File: src/rtl/regfile_wb_arbiter.sv
// Write-back arbiter sharing one regfile write port between the ALU (A) and the
// load unit (B): one-entry holds per side, oldest-first issue, round-robin on ties, and operand forwarding.
module regfile_wb_arbiter #(
  parameter int DATA_W = 32,
  parameter int ADDR_W = 5
) (
  input  logic              clk,
  input  logic              rst,
  input  logic              a_valid,
  output logic              a_ready,
  input  logic [ADDR_W-1:0] a_rd,
  input  logic [DATA_W-1:0] a_wd,
  input  logic              b_valid,
  output logic              b_ready,
  input  logic [ADDR_W-1:0] b_rd,
  input  logic [DATA_W-1:0] b_wd,
  output logic              we,
  output logic [ADDR_W-1:0] rd,
  output logic [DATA_W-1:0] wd,
  input  logic [ADDR_W-1:0] q_rs1,
  input  logic [ADDR_W-1:0] q_rs2,
  output logic              fwd1_hit,
  output logic [DATA_W-1:0] fwd1_data,
  output logic              fwd2_hit,
  output logic [DATA_W-1:0] fwd2_data,
  output logic              busy
);

  localparam logic SIDE_A = 1'b0;
  localparam logic SIDE_B = 1'b1;

  logic              ha_v_q, ha_v_d, hb_v_q, hb_v_d;
  logic [ADDR_W-1:0] ha_rd_q, ha_rd_d, hb_rd_q, hb_rd_d;
  logic [DATA_W-1:0] ha_wd_q, ha_wd_d, hb_wd_q, hb_wd_d;
  logic              same_q, same_d, a_older_q, a_older_d, rr_q, rr_d;
  logic              we_q, we_d;
  logic [ADDR_W-1:0] rd_q, rd_d;
  logic [DATA_W-1:0] wd_q, wd_d;
  logic              grant_a_s, grant_b_s, load_a_s, load_b_s, a_young_s;
  logic [DATA_W:0]   fwd1_s, fwd2_s;

  // Youngest hold first, then the older hold, then the write in flight at the output stage.
  function automatic logic [DATA_W:0] fwd_lookup(
    input logic [ADDR_W-1:0] q, input logic a_young,
    input logic av, input logic [ADDR_W-1:0] ard, input logic [DATA_W-1:0] awd,
    input logic bv, input logic [ADDR_W-1:0] brd, input logic [DATA_W-1:0] bwd,
    input logic ov, input logic [ADDR_W-1:0] ord, input logic [DATA_W-1:0] owd);
    logic hit_a, hit_b, hit_o;
    logic [DATA_W:0] r;
    hit_a = av && (ard == q);
    hit_b = bv && (brd == q);
    hit_o = ov && (ord == q);
    if (q == {ADDR_W{1'b0}})      r = {(DATA_W+1){1'b0}};
    else if (a_young && hit_a)    r = {1'b1, awd};
    else if (!a_young && hit_b)   r = {1'b1, bwd};
    else if (hit_a)               r = {1'b1, awd};
    else if (hit_b)               r = {1'b1, bwd};
    else if (hit_o)               r = {1'b1, owd};
    else                          r = {(DATA_W+1){1'b0}};
    return r;
  endfunction

  // Grant selection: single valid hold wins, otherwise age, otherwise round-robin.
  always_comb begin
    grant_a_s = 1'b0;
    grant_b_s = 1'b0;
    if (ha_v_q && hb_v_q) begin
      if (same_q) begin
        if (rr_q == SIDE_A) grant_a_s = 1'b1;
        else                grant_b_s = 1'b1;
      end else if (a_older_q) begin
        grant_a_s = 1'b1;
      end else begin
        grant_b_s = 1'b1;
      end
    end else if (ha_v_q) begin
      grant_a_s = 1'b1;
    end else if (hb_v_q) begin
      grant_b_s = 1'b1;
    end else begin
      grant_a_s = 1'b0;
    end
  end

  assign a_ready  = ~rst & (~ha_v_q | grant_a_s);
  assign b_ready  = ~rst & (~hb_v_q | grant_b_s);
  assign load_a_s = a_valid & a_ready & (a_rd != {ADDR_W{1'b0}});
  assign load_b_s = b_valid & b_ready & (b_rd != {ADDR_W{1'b0}});

  // Next state for holds, age tracking, round-robin pointer and output stage.
  always_comb begin
    ha_v_d  = load_a_s | (ha_v_q & ~grant_a_s);
    hb_v_d  = load_b_s | (hb_v_q & ~grant_b_s);
    ha_rd_d = load_a_s ? a_rd : ha_rd_q;
    ha_wd_d = load_a_s ? a_wd : ha_wd_q;
    hb_rd_d = load_b_s ? b_rd : hb_rd_q;
    hb_wd_d = load_b_s ? b_wd : hb_wd_q;
    same_d    = same_q;
    a_older_d = a_older_q;
    if (ha_v_d && hb_v_d) begin
      if (load_a_s && load_b_s) begin
        same_d = 1'b1;
      end else if (load_a_s) begin
        same_d    = 1'b0;
        a_older_d = 1'b0;
      end else if (load_b_s) begin
        same_d    = 1'b0;
        a_older_d = 1'b1;
      end else begin
        same_d = same_q;
      end
    end else begin
      same_d = 1'b0;
    end
    rr_d = (ha_v_q && hb_v_q && same_q) ? ~rr_q : rr_q;
    we_d = grant_a_s | grant_b_s;
    if (grant_a_s) begin
      rd_d = ha_rd_q;
      wd_d = ha_wd_q;
    end else if (grant_b_s) begin
      rd_d = hb_rd_q;
      wd_d = hb_wd_q;
    end else begin
      rd_d = {ADDR_W{1'b0}};
      wd_d = {DATA_W{1'b0}};
    end
  end

  // State registers; reset discards pending holds and the in-flight write.
  always_ff @(posedge clk or posedge rst) begin
    if (rst) begin
      ha_v_q <= 1'b0;  ha_rd_q <= {ADDR_W{1'b0}};  ha_wd_q <= {DATA_W{1'b0}};
      hb_v_q <= 1'b0;  hb_rd_q <= {ADDR_W{1'b0}};  hb_wd_q <= {DATA_W{1'b0}};
      same_q <= 1'b0;  a_older_q <= 1'b0;  rr_q <= SIDE_A;
      we_q   <= 1'b0;  rd_q <= {ADDR_W{1'b0}};  wd_q <= {DATA_W{1'b0}};
    end else begin
      ha_v_q <= ha_v_d;  ha_rd_q <= ha_rd_d;  ha_wd_q <= ha_wd_d;
      hb_v_q <= hb_v_d;  hb_rd_q <= hb_rd_d;  hb_wd_q <= hb_wd_d;
      same_q <= same_d;  a_older_q <= a_older_d;  rr_q <= rr_d;
      we_q   <= we_d;  rd_q <= rd_d;  wd_q <= wd_d;
    end
  end

  // With same-age holds the side rr_ptr does not point to is the younger one.
  always_comb begin
    if (ha_v_q && hb_v_q) begin
      if (same_q) a_young_s = (rr_q == SIDE_B);
      else        a_young_s = ~a_older_q;
    end else begin
      a_young_s = ha_v_q;
    end
  end

  assign fwd1_s = fwd_lookup(q_rs1, a_young_s, ha_v_q, ha_rd_q, ha_wd_q,
                             hb_v_q, hb_rd_q, hb_wd_q, we_q, rd_q, wd_q);
  assign fwd2_s = fwd_lookup(q_rs2, a_young_s, ha_v_q, ha_rd_q, ha_wd_q,
                             hb_v_q, hb_rd_q, hb_wd_q, we_q, rd_q, wd_q);

  assign fwd1_hit  = fwd1_s[DATA_W];
  assign fwd1_data = fwd1_s[DATA_W-1:0];
  assign fwd2_hit  = fwd2_s[DATA_W];
  assign fwd2_data = fwd2_s[DATA_W-1:0];
  assign we        = we_q;
  assign rd        = rd_q;
  assign wd        = wd_q;
  assign busy      = ha_v_q | hb_v_q | we_q;

endmodule
File: config.mk
export PLATFORM = asap7
export DESIGN_NAME = regfile_wb_arbiter
export DESIGN_NICKNAME = d
export VERILOG_FILES = /design/src/rtl/regfile_wb_arbiter.sv
export SDC_FILE = /design/constraint.sdc
export NUM_CORES = 1
export LEC_CHECK = 0
export ABC_AREA = 1
export ABC_CLOCK_PERIOD_IN_PS = 1070
export BUFFER_PORTS_ARGS = -buffer_cell BUFx2_ASAP7_75t_R
export CAP_MARGIN = 40
export CORE_UTILIZATION = 40
export CORNER = TC
export DETAILED_ROUTE_END_ITERATION = 12
export PLACE_DENSITY_LB_ADDON = 0.08
export SETUP_SLACK_MARGIN = 5.0
export SLEW_MARGIN = 20
export SYNTH_ARGS = -nofsm -noshare
export SYNTH_HDL_FRONTEND = slang
export SYNTH_SLANG_ARGS = --single-unit
File: constraint.sdc
# times in ps, capacitances in fF
create_clock -name clk -period 1070 [get_ports clk]
set_input_delay 214 -clock clk [delete_from_list [all_inputs] [get_ports clk]]
set_output_delay 214 -clock clk [all_outputs]
set_load 5 [all_outputs]
Yosys cells after proc, flatten, opt, wreduce, memory -nomap -nowiden
Index checks and enable logic that the tools add are counted.
{ "word_totals": {"reg_bits": 117, "latchBits": 0, "mem_bits_rw": 0, "rom_bits": 0, "in_bits": 88, "word_cells": 98, "n_memories": 0} }
{ "op_classes": {"add_sub_neg": 0, "mul": 0, "n_div": 0, "order_cmp": 0, "n_eq_ne": 7, "n_shift": 0, "n_mux": 35, "bitwise": 23, "reduce_logical": 21} }
{ "ops": {"columns": ["cell", "n"], "rows": [
  ["$mux 33", 12],
  ["$mux 32", 2],
  ["$eq 5x5->1", 6],
  ["$mux 1", 19],
  ["$logic_and 1x1->1", 14],
  ["$logic_not 5->1", 2],
  ["$mux 5", 2],
  ["$reduce_bool 5->1", 2],
  ["$and 1x1->1", 8],
  ["$not 1->1", 8],
  ["$or 1x1->1", 7],
  ["$ne 4x3->1 const B", 1],
  ["$reduce_and 3->1", 1],
  ["$reduce_bool 2->1", 1],
  ["$logic_not 1->1", 1]
]} }

Longest topological paths before layout
Gate-level depths: netlist of the first run.
{ "depth": {"ltp_word": 11, "mapped_depth": 11} }

Worst setup path after synthesis of the first run
Ideal clock, no wire load.
{ "synth_path": {"path_kind": "in2out", "from": "input port rst", "to": "output port a_ready", "arrival_ps": 701.2, "path_slack_ps": 154.8, "path_stages": 4, "path_buffers": 2, "cell_sequence": "INVx1 > AND2x2 > BUFx3 > BUFx6f"} }
{ "synth_via": {"elab_chain_cells": 2} }
{ "synth_rtl": {"columns": ["item", "line", "text"], "rows": [
  ["start: declaration", "8", "input logic rst,"],
  ["$not 1->1", "85", "assign a_ready = ~rst & (~ha_v_q | grant_a_s);"],
  ["$and 1x1->1", "85", null],
  ["end: declaration", "10", "output logic a_ready,"]
]} }
Every way passes these cells.

Worst setup path after layout of the first run
{ "layout_path": {"from": "input port q_rs1[2]", "to": "output port fwd1_data[9]"} }
{ "layout_via": {"elab_chain_cells": 8} }
{ "layout_rtl": {"columns": ["item", "line", "text"], "rows": [
  ["start: declaration", "20", "input logic [ADDR_W-1:0] q_rs1,"],
  ["$eq 5x5->1", "52", "hit_o = ov && (ord == q);"],
  ["$logic_and 1x1->1", "52", null],
  ["$mux 33", "58", "else if (hit_o) r = {1'b1, owd};"],
  ["$mux 33", "57", "else if (hit_b) r = {1'b1, bwd};"],
  ["$mux 33", "56", "else if (hit_a) r = {1'b1, awd};"],
  ["$mux 33", "55", "else if (!a_young && hit_b) r = {1'b1, bwd};"],
  ["$mux 33", "54", "else if (a_young && hit_a) r = {1'b1, awd};"],
  ["$mux 33 *", "53", "if (q == {ADDR_W{1'b0}}) r = {(DATA_W+1){1'b0}};"],
  ["end: declaration", "23", "output logic [DATA_W-1:0] fwd1_data,"]
]} }
Mark *: on every way between the ends. The rest lies on a longest branch, timed or not.

==> impl_summary.log, run 1 <==
INFO  metric layout_min_cycle_time = 858 ps
INFO  metric synth-seq-area-share = 0.321
INFO  metric irDropWorstVdd = 1.01 mV
INFO  metric timing.critical_path.slowest_cell_delay = 112 ps
INFO  metric hold-worst-slack = 60.6 ps
INFO  metric switchingPower = 173 µW
INFO  metric synth_simple_gate_area_share = 0.292
INFO  metric yosys-top-cells-area = DFFASRHQNx1_ASAP7_75t_R, NAND3x1_ASAP7_75t_R, OAI21x1_ASAP7_75t_R
INFO  metric numClockSinks = 117
INFO  metric worst_pin_slew = 247 ps
INFO  metric floorplan.core_area = 340 µm²
INFO  metric tritoncts = done
INFO  metric syn2layout_area_growth = 17.5%
INFO  metric antennaDiodeCount = 0
INFO  metric synth_seq_cells = 117
INFO  metric crit_arrival = 644 ps
INFO  metric grt_max_degree = 77
INFO  metric seq_power_share = 0.311
INFO  metric num-fill-cells = 1883
INFO  metric yosysTopAreaCellShare = 0.321
INFO  metric timing.critical_path.buf_inv = 3
INFO  metric grt_setup_unrepaired = no
INFO  metric cts_buffer_depth = 2
INFO  metric yosys.area_share.adder = 0
INFO  metric crit_chain = BUFx2 > XNOR2x2 > NOR2x1 > NAND3x2 > NOR2x2 > INVx3 > NAND2x1 > AOI21x1 > BUFx2
INFO  metric synth_compound_area_frac = 0.251
INFO  metric drtIter0Drc = 163
INFO  metric combinational_family_with_the_most_area_after_synthesis = simple AND/OR/NAND/NOR gates
INFO  metric clockRootBuffer = BUFx4_ASAP7_75t_R
INFO  metric hold_viol_final = 0
INFO  metric max_clock_freq = 1170 MHz
INFO  metric syn-mean-instance-area = 0.136 µm²
INFO  metric initial_core_utilization = 0.407
INFO  metric timing.critical_path.depth = 9
INFO  metric avgViaCountPerCell = 7.36
INFO  metric cpLargestDelayFamily = simple AND/OR/NAND/NOR gates
INFO  metric timing.critical_path.slowest_stage_cell = INVx3_ASAP7_75t_R
INFO  metric slew-limit-headroom = 0.229
INFO  metric synthTopCellsByCount = NAND3x1_ASAP7_75t_R, OAI21x1_ASAP7_75t_R, INVx1_ASAP7_75t_R
INFO  metric post_route_cells_drive_above_1_share = 0.242
INFO  metric power-per-cell-area = 2680 nW/µm²
INFO  metric critical_path_source_type = primary input
INFO  metric insertion_delay = 85 ps
INFO  metric layout.core_utilization = 0.478
INFO  metric final.setup.worst_slack = 212 ps
INFO  metric num-nets-final = 1368
INFO  metric place_worst_setup_slack = 211 ps
INFO  metric hold_class = reg -> reg
INFO  metric hold-path-cell-count = 1
INFO  metric comb_power_share = 0.347
INFO  metric crit_path_max_fanout = 33
INFO  metric worst-r2r-cell-count = 9
INFO  metric number_of_global_route_vias_before_repair = 9785
INFO  metric power.share.switching = 0.397
INFO  metric die-height = 20.6 µm
INFO  metric postCtsSetupBuffers = 0
INFO  metric detailed_place_hpwl = 2630 µm
INFO  metric detail-route-antenna-nets = 0
INFO  metric final_number_of_max_transition_violations = 0
INFO  metric clk_transition_reported_paths = 15 ps
INFO  metric design_power_total = 436 µW
INFO  metric post_synthesis_instance_area = 138 µm²
INFO  metric netlist.top_cell.by_area = DFFASRHQNx1_ASAP7_75t_R
INFO  metric portBuffers = 194
INFO  metric via_count = 10521
INFO  metric cp.required = 856 ps
INFO  metric die_x = 20.6 µm
INFO  metric row_count = 68
INFO  metric final.period_utilization = 0.802
INFO  metric most_frequent_cp_cell = BUFx2_ASAP7_75t_R
INFO  metric max_cap_viol_count = 0
INFO  metric synth-async-reset-ratio = 1.00
INFO  metric tritoncts.num_buffers = 17
INFO  metric yosys_warnings = 1
INFO  metric r2r_setup_slack = 604 ps
INFO  metric fp.dieArea = 424 µm²
INFO  metric synth_most_common_cell = NAND3x1_ASAP7_75t_R
INFO  metric ys.flop_type = DFFASRHQNx1_ASAP7_75t_R
INFO  metric route.detailed.drc = 0
INFO  metric power.leakage = 0.126 µW
INFO  metric routed_wirelength = 3980 µm
INFO  metric postSynthCellCount = 1015
INFO  metric final_setup_violating_endpoints = 0
INFO  metric groute.usage.overall = 0.112
INFO  metric drt_pre_antenna_iters = 4
INFO  metric htreeDepth = 4
INFO  metric ys_types = 27
INFO  metric wire_per_inst = 2.78 µm
INFO  metric path_class = in -> out
INFO  metric top_level_ports = 195
INFO  metric internal_power = 263 µW
INFO  metric outcome = completed
INFO  metric post_synth_xor_area_fraction = 0.0429
INFO  metric fin_setup_tns = 0 ps
INFO  metric grt_first_pass_wirelength = 5840 µm
INFO  metric globalRoute.totalOverflow = 0
INFO  metric fin_worst_skew = 5.44 ps
INFO  metric clockPowerShare = 0.342
INFO  metric final_weighted_congestion_in_routability_driven_placement = 0.567
INFO  metric postCtsResizedCells = 0
INFO  metric timing.critical_path.to_type = output port
INFO  metric cts.hold.buffers_added = 0
## final timing paths
path | start | to
setup / recovery | q_rs1[2] | fwd1_data[9]
hold / removal | a_older_q | a_older_q
setup reg to reg | ha_v_q | ha_wd_q[22]
hold reg to reg | a_older_q | a_older_q
max in group asynchronous | rst | wd[20]
min in group asynchronous | rst | hb_rd_q[4]
## routing by layer
metal,vias up,GRT usage,wire (µm)
M7,-,0,0
M3,618,0.228,1960
M2,5993,0.260,1590
M5,0,0.0313,129
M6,0,0,0
M4,130,0.0271,296
M1,3780,-,-
## registers in the layout, indices dropped and copies added (netlist names)
| register | flops |
|---|---|
| rr_q | 1 |
| hb_rd_q | 5 |
| ha_rd_q | 5 |
| same_q | 1 |
| hb_wd_q | 32 |
| we | 1 |
| wd | 32 |
| rd | 5 |
| ha_v_q | 1 |
| hb_v_q | 1 |
| a_older_q | 1 |
| ha_wd_q | 32 |
## layout by cell type, fill, tap and decap left out, types with 3 or more instances in the layout
master	instances
BUFx2_ASAP7_75t_R	199
OAI21x1_ASAP7_75t_R	127
XOR2x2_ASAP7_75t_R	6
INVx3_ASAP7_75t_R	7
TIEHIx1_ASAP7_75t_R	117
AOI21x1_ASAP7_75t_R	67
BUFx3_ASAP7_75t_R	14
NOR3x1_ASAP7_75t_R	5
NAND2x2_ASAP7_75t_R	5
OA21x2_ASAP7_75t_R	3
INVx1_ASAP7_75t_R	123
AO22x1_ASAP7_75t_R	37
AND3x1_ASAP7_75t_R	38
XNOR2x2_ASAP7_75t_R	31
BUFx6f_ASAP7_75t_R	6
INVx2_ASAP7_75t_R	4
NAND3x1_ASAP7_75t_R	131
NAND2x1_ASAP7_75t_R	72
DFFASRHQNx1_ASAP7_75t_R	117
NOR2x1_ASAP7_75t_R	64
OR3x1_ASAP7_75t_R	3
AO21x1_ASAP7_75t_R	78
NOR3x2_ASAP7_75t_R	4
BUFx10_ASAP7_75t_R	21
## area by class of cell
cell class | count | area, µm² | share of cell area
multi-input cells | 679 | 81.0 | 0.498
flip-flops and latches | 117 | 44.4 | 0.273
repair buffers | 217 | 17.1 | 0.105
inverters | 131 | 5.90 | 0.0363
tie cells | 117 | 5.12 | 0.0315
clock buffers | 27 | 4.75 | 0.0292
well taps | 136 | 3.97 | 0.0244
clock inverters | 5 | 0.408 | 0.00251
## through the flow
stage          instance area (µm²)  cells
3_3_place_gp                   156   1390
4_1_cts                        162   1426
3_5_place_dp                   157   1394
5_1_grt                        163   1429
2_1_floorplan                  143   1131
6_report                       163   1429
## power groups by stage
stage | clock, µW | sequential (µW) | combinational, µW
after detailed placement | 0 | 138 | 151
final | 149 | 136 | 151
after global routing | 155 | 137 | 158
after CTS | 150 | 136 | 151
after floorplan | 0 | 135 | 123
after global placement | 0 | 138 | 150
## kinds of logic (layout without fill, tap and decap cells)
| group | count (synthesis) | count (layout) |
|---|---|---|
| xor+xnor | 37 | 37 |
| simple gates | 329 | 329 |
| other cells | 1 | 117 |
| flops | 117 | 117 |
| compound gates | 313 | 313 |
| buf+inv | 218 | 380 |
## worst reg2reg max path, stage delays in order (launching register included)
cell and delay, ps:
DFFASRHQNx1_ASAP7_75t_R 97, INVx3_ASAP7_75t_R 28, NAND2x2_ASAP7_75t_R 16, INVx1_ASAP7_75t_R 13, NAND2x1_ASAP7_75t_R 11, AND2x2_ASAP7_75t_R 80, NAND2x1_ASAP7_75t_R 94, BUFx6f_ASAP7_75t_R 39
BUFx3_ASAP7_75t_R 36, AO21x1_ASAP7_75t_R 33
Power figures use the tool's default switching activity.
==> inputs of run 2 (changes only) <==
ABC_AREA = 0   (was 1)
ABC_CLOCK_PERIOD_IN_PS = 733   (was 1070)
clock period = 733 ps   (was 1070 ps; I/O delays follow)
==> run 2 against run 1 <==
Effect of this change: critical path depth decreased by 4; global-route usage decreased by 1.0 points; die area decreased by 27%; first-iteration DRC count increased by 34%; register-to-register slack got worse by 250 ps; highest routed layer unchanged; sequential cell count unchanged.
==> impl_summary.log, run 2 <==
INFO  metric max_cap_viol_count = 0 (unchanged)
INFO  metric drt_pre_antenna_iters = 4 (unchanged)
INFO  metric r2r_start = hb_v_q
INFO  metric postCtsResizedCells = 0 (unchanged)
INFO  metric clk_transition_reported_paths = 15 ps (about the same)
INFO  metric synthTopCellsByCount = DFFASRHQNx1_ASAP7_75t_R, INVx1_ASAP7_75t_R, OA21x2_ASAP7_75t_R
INFO  metric place_worst_setup_slack = 91.8 ps (-119 ps)
INFO  metric path_class = in -> out
INFO  metric fin_worst_skew = 5.62 ps (+0.185 ps)
INFO  metric final.period_utilization = 0.838
INFO  metric crit_path_max_fanout = 32 (-3.0%)
INFO  metric multiInputGateArea = 43.3 µm² (-47%)
INFO  metric portBuffers = 194 (unchanged)
INFO  metric critical_path_source_type = primary input
INFO  metric synth-async-reset-ratio = 1.00 (unchanged)
INFO  metric worst-r2r-cell-count = 5 (-4)
INFO  metric tritoncts = done
INFO  metric grt_setup_unrepaired = no
INFO  metric ys.flop_type = DFFASRHQNx1_ASAP7_75t_R
INFO  metric num-fill-cells = 1323 (-30%)
INFO  metric irDropWorstVdd = 1.56 mV (+54%)
INFO  metric cts_buffer_depth = 2 (unchanged)
INFO  metric r2r_setup_slack = 351 ps (-253 ps)
INFO  metric max_clock_freq = 1630 MHz
INFO  metric top_level_ports = 195 (unchanged)
INFO  metric clockRootBuffer = BUFx4_ASAP7_75t_R
INFO  metric routed_wirelength = 2640 µm (-34%)
INFO  metric die_x = 17.6 µm (-15%)
INFO  metric detail-route-antenna-nets = 0 (unchanged)
INFO  metric post_synthesis_instance_area = 97.0 µm² (-30%)
INFO  metric final_number_of_max_transition_violations = 0 (unchanged)
INFO  metric fp.dieArea = 309 µm² (-27%)
INFO  metric hold-path-cell-count = 1 (unchanged)
INFO  metric layout_min_cycle_time = 614 ps
INFO  metric postSynthCellCount = 651 (-36%)
INFO  metric power-per-cell-area = 4840 nW/µm² (+80%)
INFO  metric yosysTopAreaCellShare = 0.457 (+0.137)
INFO  metric globalRoute.totalOverflow = 0 (unchanged)
INFO  metric synth_seq_cells = 117 (unchanged)
INFO  metric route.detailed.drc = 0 (unchanged)
INFO  metric yosys_warnings = 1 (unchanged)
INFO  metric tritoncts.num_buffers = 17 (unchanged)
INFO  metric antennaDiodeCount = 0 (unchanged)
INFO  metric hold-worst-slack = 52.3 ps (-8.24 ps)
INFO  metric insertion_delay = 85 ps (about the same)
INFO  metric slew-limit-headroom = 0.483 (+0.254)
INFO  metric worst_hold_startpoint = hb_wd_q[14]
INFO  metric floorplan.core_area = 239 µm² (-30%)
INFO  metric worst_hold_path.endpoint = wd[14]
INFO  metric post_route_cells_drive_above_1_share = 0.439 (+0.197)
INFO  metric postCtsSetupBuffers = 0 (unchanged)
INFO  metric ys_types = 37 (+37%)
INFO  metric yosys-top-cells-area = DFFASRHQNx1_ASAP7_75t_R, OA21x2_ASAP7_75t_R, AO222x2_ASAP7_75t_R
INFO  metric power.leakage = 0.0914 µW (-27%)
INFO  metric via_count = 7870 (-25%)
INFO  metric die-height = 17.6 µm (-15%)
INFO  metric final.setup.worst_slack = 119 ps (-93.5 ps)
INFO  metric wire_per_inst = 2.48 µm (-11%)
INFO  metric num-nets-final = 1028 (-25%)
INFO  metric cp.required = 586 ps (-270 ps)
INFO  metric hold_viol_final = 0 (unchanged)
INFO  metric hold_class = reg -> reg
INFO  metric layout_commonest_cell = BUFx2_ASAP7_75t_R
INFO  metric cts.hold.buffers_added = 0 (unchanged)
INFO  metric layout_common_cells = BUFx2_ASAP7_75t_R, DFFASRHQNx1_ASAP7_75t_R, TIEHIx1_ASAP7_75t_R
INFO  metric synth-seq-area-share = 0.457 (+0.137)
INFO  metric placement.cell_area = 116 µm² (-26%)
INFO  metric row_count = 57 (-16%)
INFO  metric grt_max_degree = 61 (-21%)
INFO  metric groute.usage.overall = 0.102 (-0.00996)
INFO  metric timing.critical_path.to_type = output port
INFO  metric outcome = completed
INFO  metric number_of_global_route_vias_before_repair = 7416 (-24%)
INFO  metric finish.instance_area = 122 µm² (-25%)
INFO  metric netlist.top_cell.by_area = DFFASRHQNx1_ASAP7_75t_R
INFO  metric final_setup_violating_endpoints = 0 (unchanged)
INFO  metric worst_pin_slew = 165 ps (-81.4 ps)
INFO  metric avgViaCountPerCell = 7.38 (+0.18%)
INFO  metric numClockSinks = 117 (unchanged)
INFO  metric critical_path.reg2reg.endpoint = hb_wd_q[12]
INFO  metric final_weighted_congestion_in_routability_driven_placement = 0.557 (-1.7%)
INFO  metric layout.core_utilization = 0.511 (+0.0330)
INFO  metric drtIter0Drc = 219 (+34%)
INFO  metric crit_arrival = 468 ps (-176 ps)
INFO  metric initial_core_utilization = 0.407 (about the same)
INFO  metric synth_most_common_cell = DFFASRHQNx1_ASAP7_75t_R
INFO  metric detailed_place_hpwl = 1810 µm (-31%)
INFO  metric fin_setup_tns = 0 ps (unchanged)
INFO  metric syn2layout_area_growth = 25.7%
INFO  metric syn-mean-instance-area = 0.149 µm² (+9.3%)
INFO  metric final-seq-area = 44.4 µm² (unchanged)
INFO  metric grt_first_pass_wirelength = 3960 µm (-32%)
INFO  metric htreeDepth = 4 (unchanged)
-- run 2: logic make-up (layout without fill, tap and decap cells) --
group / count (synthesis) / after routing / synth area share
XOR/XNOR: 23 / 23 / 0.0382
other: 1 / 117 / 0.000451
flip-flops: 117 / 117 / 0.457
AND/OR/NAND/NOR: 149 / 149 / 0.143
AO/OA/AOI/OAI: 195 / 195 / 0.265
buffers and inverters: 166 / 352 / 0.0965
-- run 2: area by class of cell --
cell class | instances | share of cell area
tie | 117 | 0.0420
timing repair buffer | 205 | 0.129
inverter | 115 | 0.0416
sequential | 117 | 0.364
tap | 114 | 0.0273
clock inverter | 13 | 0.0116
multi-input combinational | 367 | 0.355
clock buffer | 19 | 0.0305
-- run 2: power breakdown --
group          switching (µW)  internal [µW]
sequential               27.4            196
clock                    89.3            113
combinational            94.3           70.1
total                     211            379
-- run 2: worst max-delay path, stage by stage --
cell and delay [ps]:
BUFx2_ASAP7_75t_R 24, OR5x1_ASAP7_75t_R 100, OA211x2_ASAP7_75t_R 113, AO221x1_ASAP7_75t_R 44
BUFx2_ASAP7_75t_R 28
-- run 2: worst max path at each step --
stage | start | to | slack (ps) | cells past startpoint
6_report | q_rs2[1] | fwd2_data[15] | 119 | 5
5_1_grt | hb_v_q | fwd1_data[31] | 106 | 6
4_1_cts | q_rs2[1] | fwd2_data[15] | 92 | 5
3_3_place_gp | q_rs2[1] | fwd2_data[12] | 94 | 5
2_1_floorplan | q_rs1[4] | fwd1_data[22] | 223 | 6
3_5_place_dp | q_rs2[1] | fwd2_data[15] | 92 | 5
-- run 2: metal layers --
layer	GRT usage	wire length, µm
M2	0.232	964
M3	0.209	1290
M4	0.0340	288
M5	0.0268	95
M6	0	0
M7	0	0
-- run 2: through the flow --
| stage | power, µW | std cells |
|---|---|---|
| floorplan | 350 | 767 |
| global placement | 388 | 1031 |
| detailed placement | 389 | 1031 |
| CTS | 591 | 1063 |
| global route | 607 | 1067 |
| finish | 590 | 1067 |
==> inputs of run 3 (changes only) <==
ABC_CLOCK_PERIOD_IN_PS = 530   (was 733)
clock period = 530 ps   (was 733 ps; I/O delays follow)
==> run 3 against run 2 <==
Effect of this change: critical path depth is 1 higher; clock power increased by 36%; largest power group unchanged; sequential share of layout area shrank 1.1 points; die area unchanged; routed wire length rose by 3.7%; register-to-register slack lost 220 ps.
==> impl_summary.log, run 3 (synthesis results as in run 2) <==
INFO  metric insertion_delay = 83 ps (-2 ps)
INFO  metric outcome = completed
INFO  metric htreeDepth = 4 (unchanged)
INFO  metric seq_power_share = 0.369 (-0.009)
INFO  metric grt_max_degree = 118 (+93%)
INFO  metric clk_transition_reported_paths = 16 ps (about the same)
INFO  metric power.leakage = 0.0979 µW (+7.1%)
INFO  metric power.share.switching = 0.358 (+0.000672)
INFO  metric post_route_cells_drive_above_1_share = 0.460 (+0.0209)
INFO  metric clockRootBuffer = BUFx4_ASAP7_75t_R
INFO  metric hold-worst-slack = 45.0 ps (-7.31 ps)
INFO  metric slew-limit-headroom = 0.410 (-0.0731)
INFO  metric path_class = reg -> out
INFO  metric top_level_ports = 195 (unchanged)
INFO  metric globalRoute.busiestLayer = M2
INFO  metric initial_core_utilization = 0.407 (unchanged)
INFO  metric fp.dieArea = 309 µm² (unchanged)
INFO  metric hold_viol_final = 0 (unchanged)
INFO  metric routed_wirelength = 2740 µm (+3.7%)
INFO  metric comb_power_share = 0.297 (+0.018)
INFO  metric layout_common_cells = BUFx2_ASAP7_75t_R, DFFASRHQNx1_ASAP7_75t_R, TIEHIx1_ASAP7_75t_R
INFO  metric fin_worst_skew = 5.18 ps (-0.440 ps)
INFO  metric portBuffers = 194 (unchanged)
INFO  metric use_m3 = 0.216 (+0.00718)
INFO  metric max_cap_viol_count = 0 (unchanged)
INFO  metric irDropWorstVdd = 2.09 mV (+34%)
INFO  metric tritoncts.num_buffers = 17 (unchanged)
INFO  metric final-seq-area = 44.4 µm² (unchanged)
INFO  metric layout_commonest_cell = BUFx2_ASAP7_75t_R
INFO  metric route.detailed.drc = 0 (unchanged)
INFO  metric antennaDiodeCount = 0 (unchanged)
INFO  metric crit_path_max_fanout = 16 (-50%)
INFO  metric drt_pre_antenna_iters = 5 (+1)
INFO  metric final_setup_violating_endpoints = 0 (unchanged)
INFO  metric floorplan.core_area = 239 µm² (unchanged)
INFO  metric switchingPower = 296 µW (+40%)
INFO  metric hold_class = in -> reg
INFO  metric detail-route-antenna-nets = 0 (unchanged)
INFO  metric wire_per_inst = 2.48 µm (+0.38%)
INFO  metric groute.layer.m2.usage = 0.241 (+0.00969)
INFO  metric final_weighted_congestion_in_routability_driven_placement = 0.567 (+1.6%)
INFO  metric tritoncts = done
INFO  metric grt_first_pass_wirelength = 4050 µm (+2.2%)
INFO  metric numClockSinks = 117 (unchanged)
INFO  metric final.period_utilization = 0.977
INFO  metric timing.critical_path.to_type = output port
INFO  metric die_x = 17.6 µm (unchanged)
INFO  metric avgViaCountPerCell = 7.25 (-1.7%)
INFO  metric fin_setup_tns = 0 ps (unchanged)
INFO  metric num-fill-cells = 1302 (-1.6%)
INFO  metric internal_power = 531 µW (+40%)
INFO  metric power-per-cell-area = 6570 nW/µm² (+36%)
INFO  metric worst_pin_slew = 189 ps (+23.4 ps)
INFO  metric die-height = 17.6 µm (unchanged)
INFO  metric syn2layout_area_growth = 29.8%
INFO  metric crit_arrival = 412 ps (-56 ps)
INFO  metric multiInputGateArea = 43.4 µm² (+0.30%)
INFO  metric num-nets-final = 1064 (+3.5%)
INFO  metric number_of_global_route_vias_before_repair = 7315 (-1.4%)
INFO  metric final_number_of_max_transition_violations = 0 (unchanged)
INFO  metric detailed_place_hpwl = 1900 µm (+4.5%)
INFO  metric max_clock_freq = 1930 MHz
INFO  metric cp.required = 424 ps (-162 ps)
INFO  metric via_count = 7989 (+1.5%)
INFO  metric drtIter0Drc = 236 (+7.8%)
INFO  metric global_route.usage.m4 = 0.0355 (+0.00154)
INFO  metric clockPowerShare = 0.334 (-0.009)
INFO  metric critical_path_source_type = flip-flop
INFO  metric layout_min_cycle_time = 518 ps
INFO  metric cts_buffer_depth = 2 (unchanged)
INFO  metric row_count = 57 (unchanged)
INFO  metric grt_setup_unrepaired = yes
INFO  metric groute.usage.overall = 0.106 (+0.00381)
INFO  metric globalRoute.totalOverflow = 0 (unchanged)
run 3: metrics by stage:
step | cell area, µm² | cells | worst slack, ps | total power (µW) | util
global placement | 117 | 1046 | 44.5 | 538 | 0.492
finish | 126 | 1102 | 12.3 | 827 | 0.528
floorplan | 102 | 767 | 101 | 484 | -
CTS | 124 | 1088 | 4.48 | 821 | 0.518
detailed placement | 117 | 1046 | 43.7 | 540 | 0.492
global route | 126 | 1102 | 1.93 | 851 | 0.528
run 3: power by group through the flow:
stage | Combinational (µW) | Sequential (µW) | Clock [µW]
2_1_floorplan | 177 | 308 | 0
3_3_place_gp | 226 | 312 | 0
3_5_place_dp | 228 | 313 | 0
4_1_cts | 236 | 306 | 279
5_1_grt | 256 | 308 | 288
6_report | 245 | 305 | 276
run 3: critical path: stages, from the launching register on:
cell and delay, ps:
DFFASRHQNx1_ASAP7_75t_R 81, XOR2x2_ASAP7_75t_R 43, AND5x1_ASAP7_75t_R 44, NAND2x1_ASAP7_75t_R 23, OA211x2_ASAP7_75t_R 64, AO221x1_ASAP7_75t_R 40
BUFx2_ASAP7_75t_R 28
run 3: per-layer routing:
metal | vias to the layer above | wire length [µm] | share of wire
M6 | 0 | 0 | 0
M3 | 636 | 1340 | 0.49
M4 | 119 | 312 | 0.11
M1 | 2843 | - | -
M5 | 0 | 98 | 0.036
M7 | - | 0 | 0
M2 | 4391 | 986 | 0.36
run 3: worst paths after layout:
check,startpoint,to,slack (ps),cells past startpoint
worst max-delay path,ha_rd_q[1],fwd2_data[2],12,6
max in group asynchronous,rst,ha_wd_q[0],361,5
worst max register to register,hb_v_q,hb_wd_q[5],127,7
worst min-delay path,a_wd[31],ha_wd_q[31],45,2
min in group asynchronous,rst,hb_rd_q[2],45,3
worst min register to register,hb_wd_q[28],wd[28],53,1
run 3: final cells by class:
type                            instances  area share
Sequential cell                       117       0.352
Inverter                              115      0.0403
Tie cell                              117      0.0406
Multi-Input combinational cell        368       0.345
Clock inverter                         13      0.0129
Tap cell                              114      0.0264
Timing Repair Buffer                  240       0.154
Clock buffer                           18      0.0284
run 3: timing repair:
item | CTS | global route
cloned | 1 | 0
hold buffers | 0 | 0
setup buffers | 10 | 12
gates resized for setup | 1 | 13
pin swaps | 1 | 7
endpoints found under the setup margin | 64 | 64
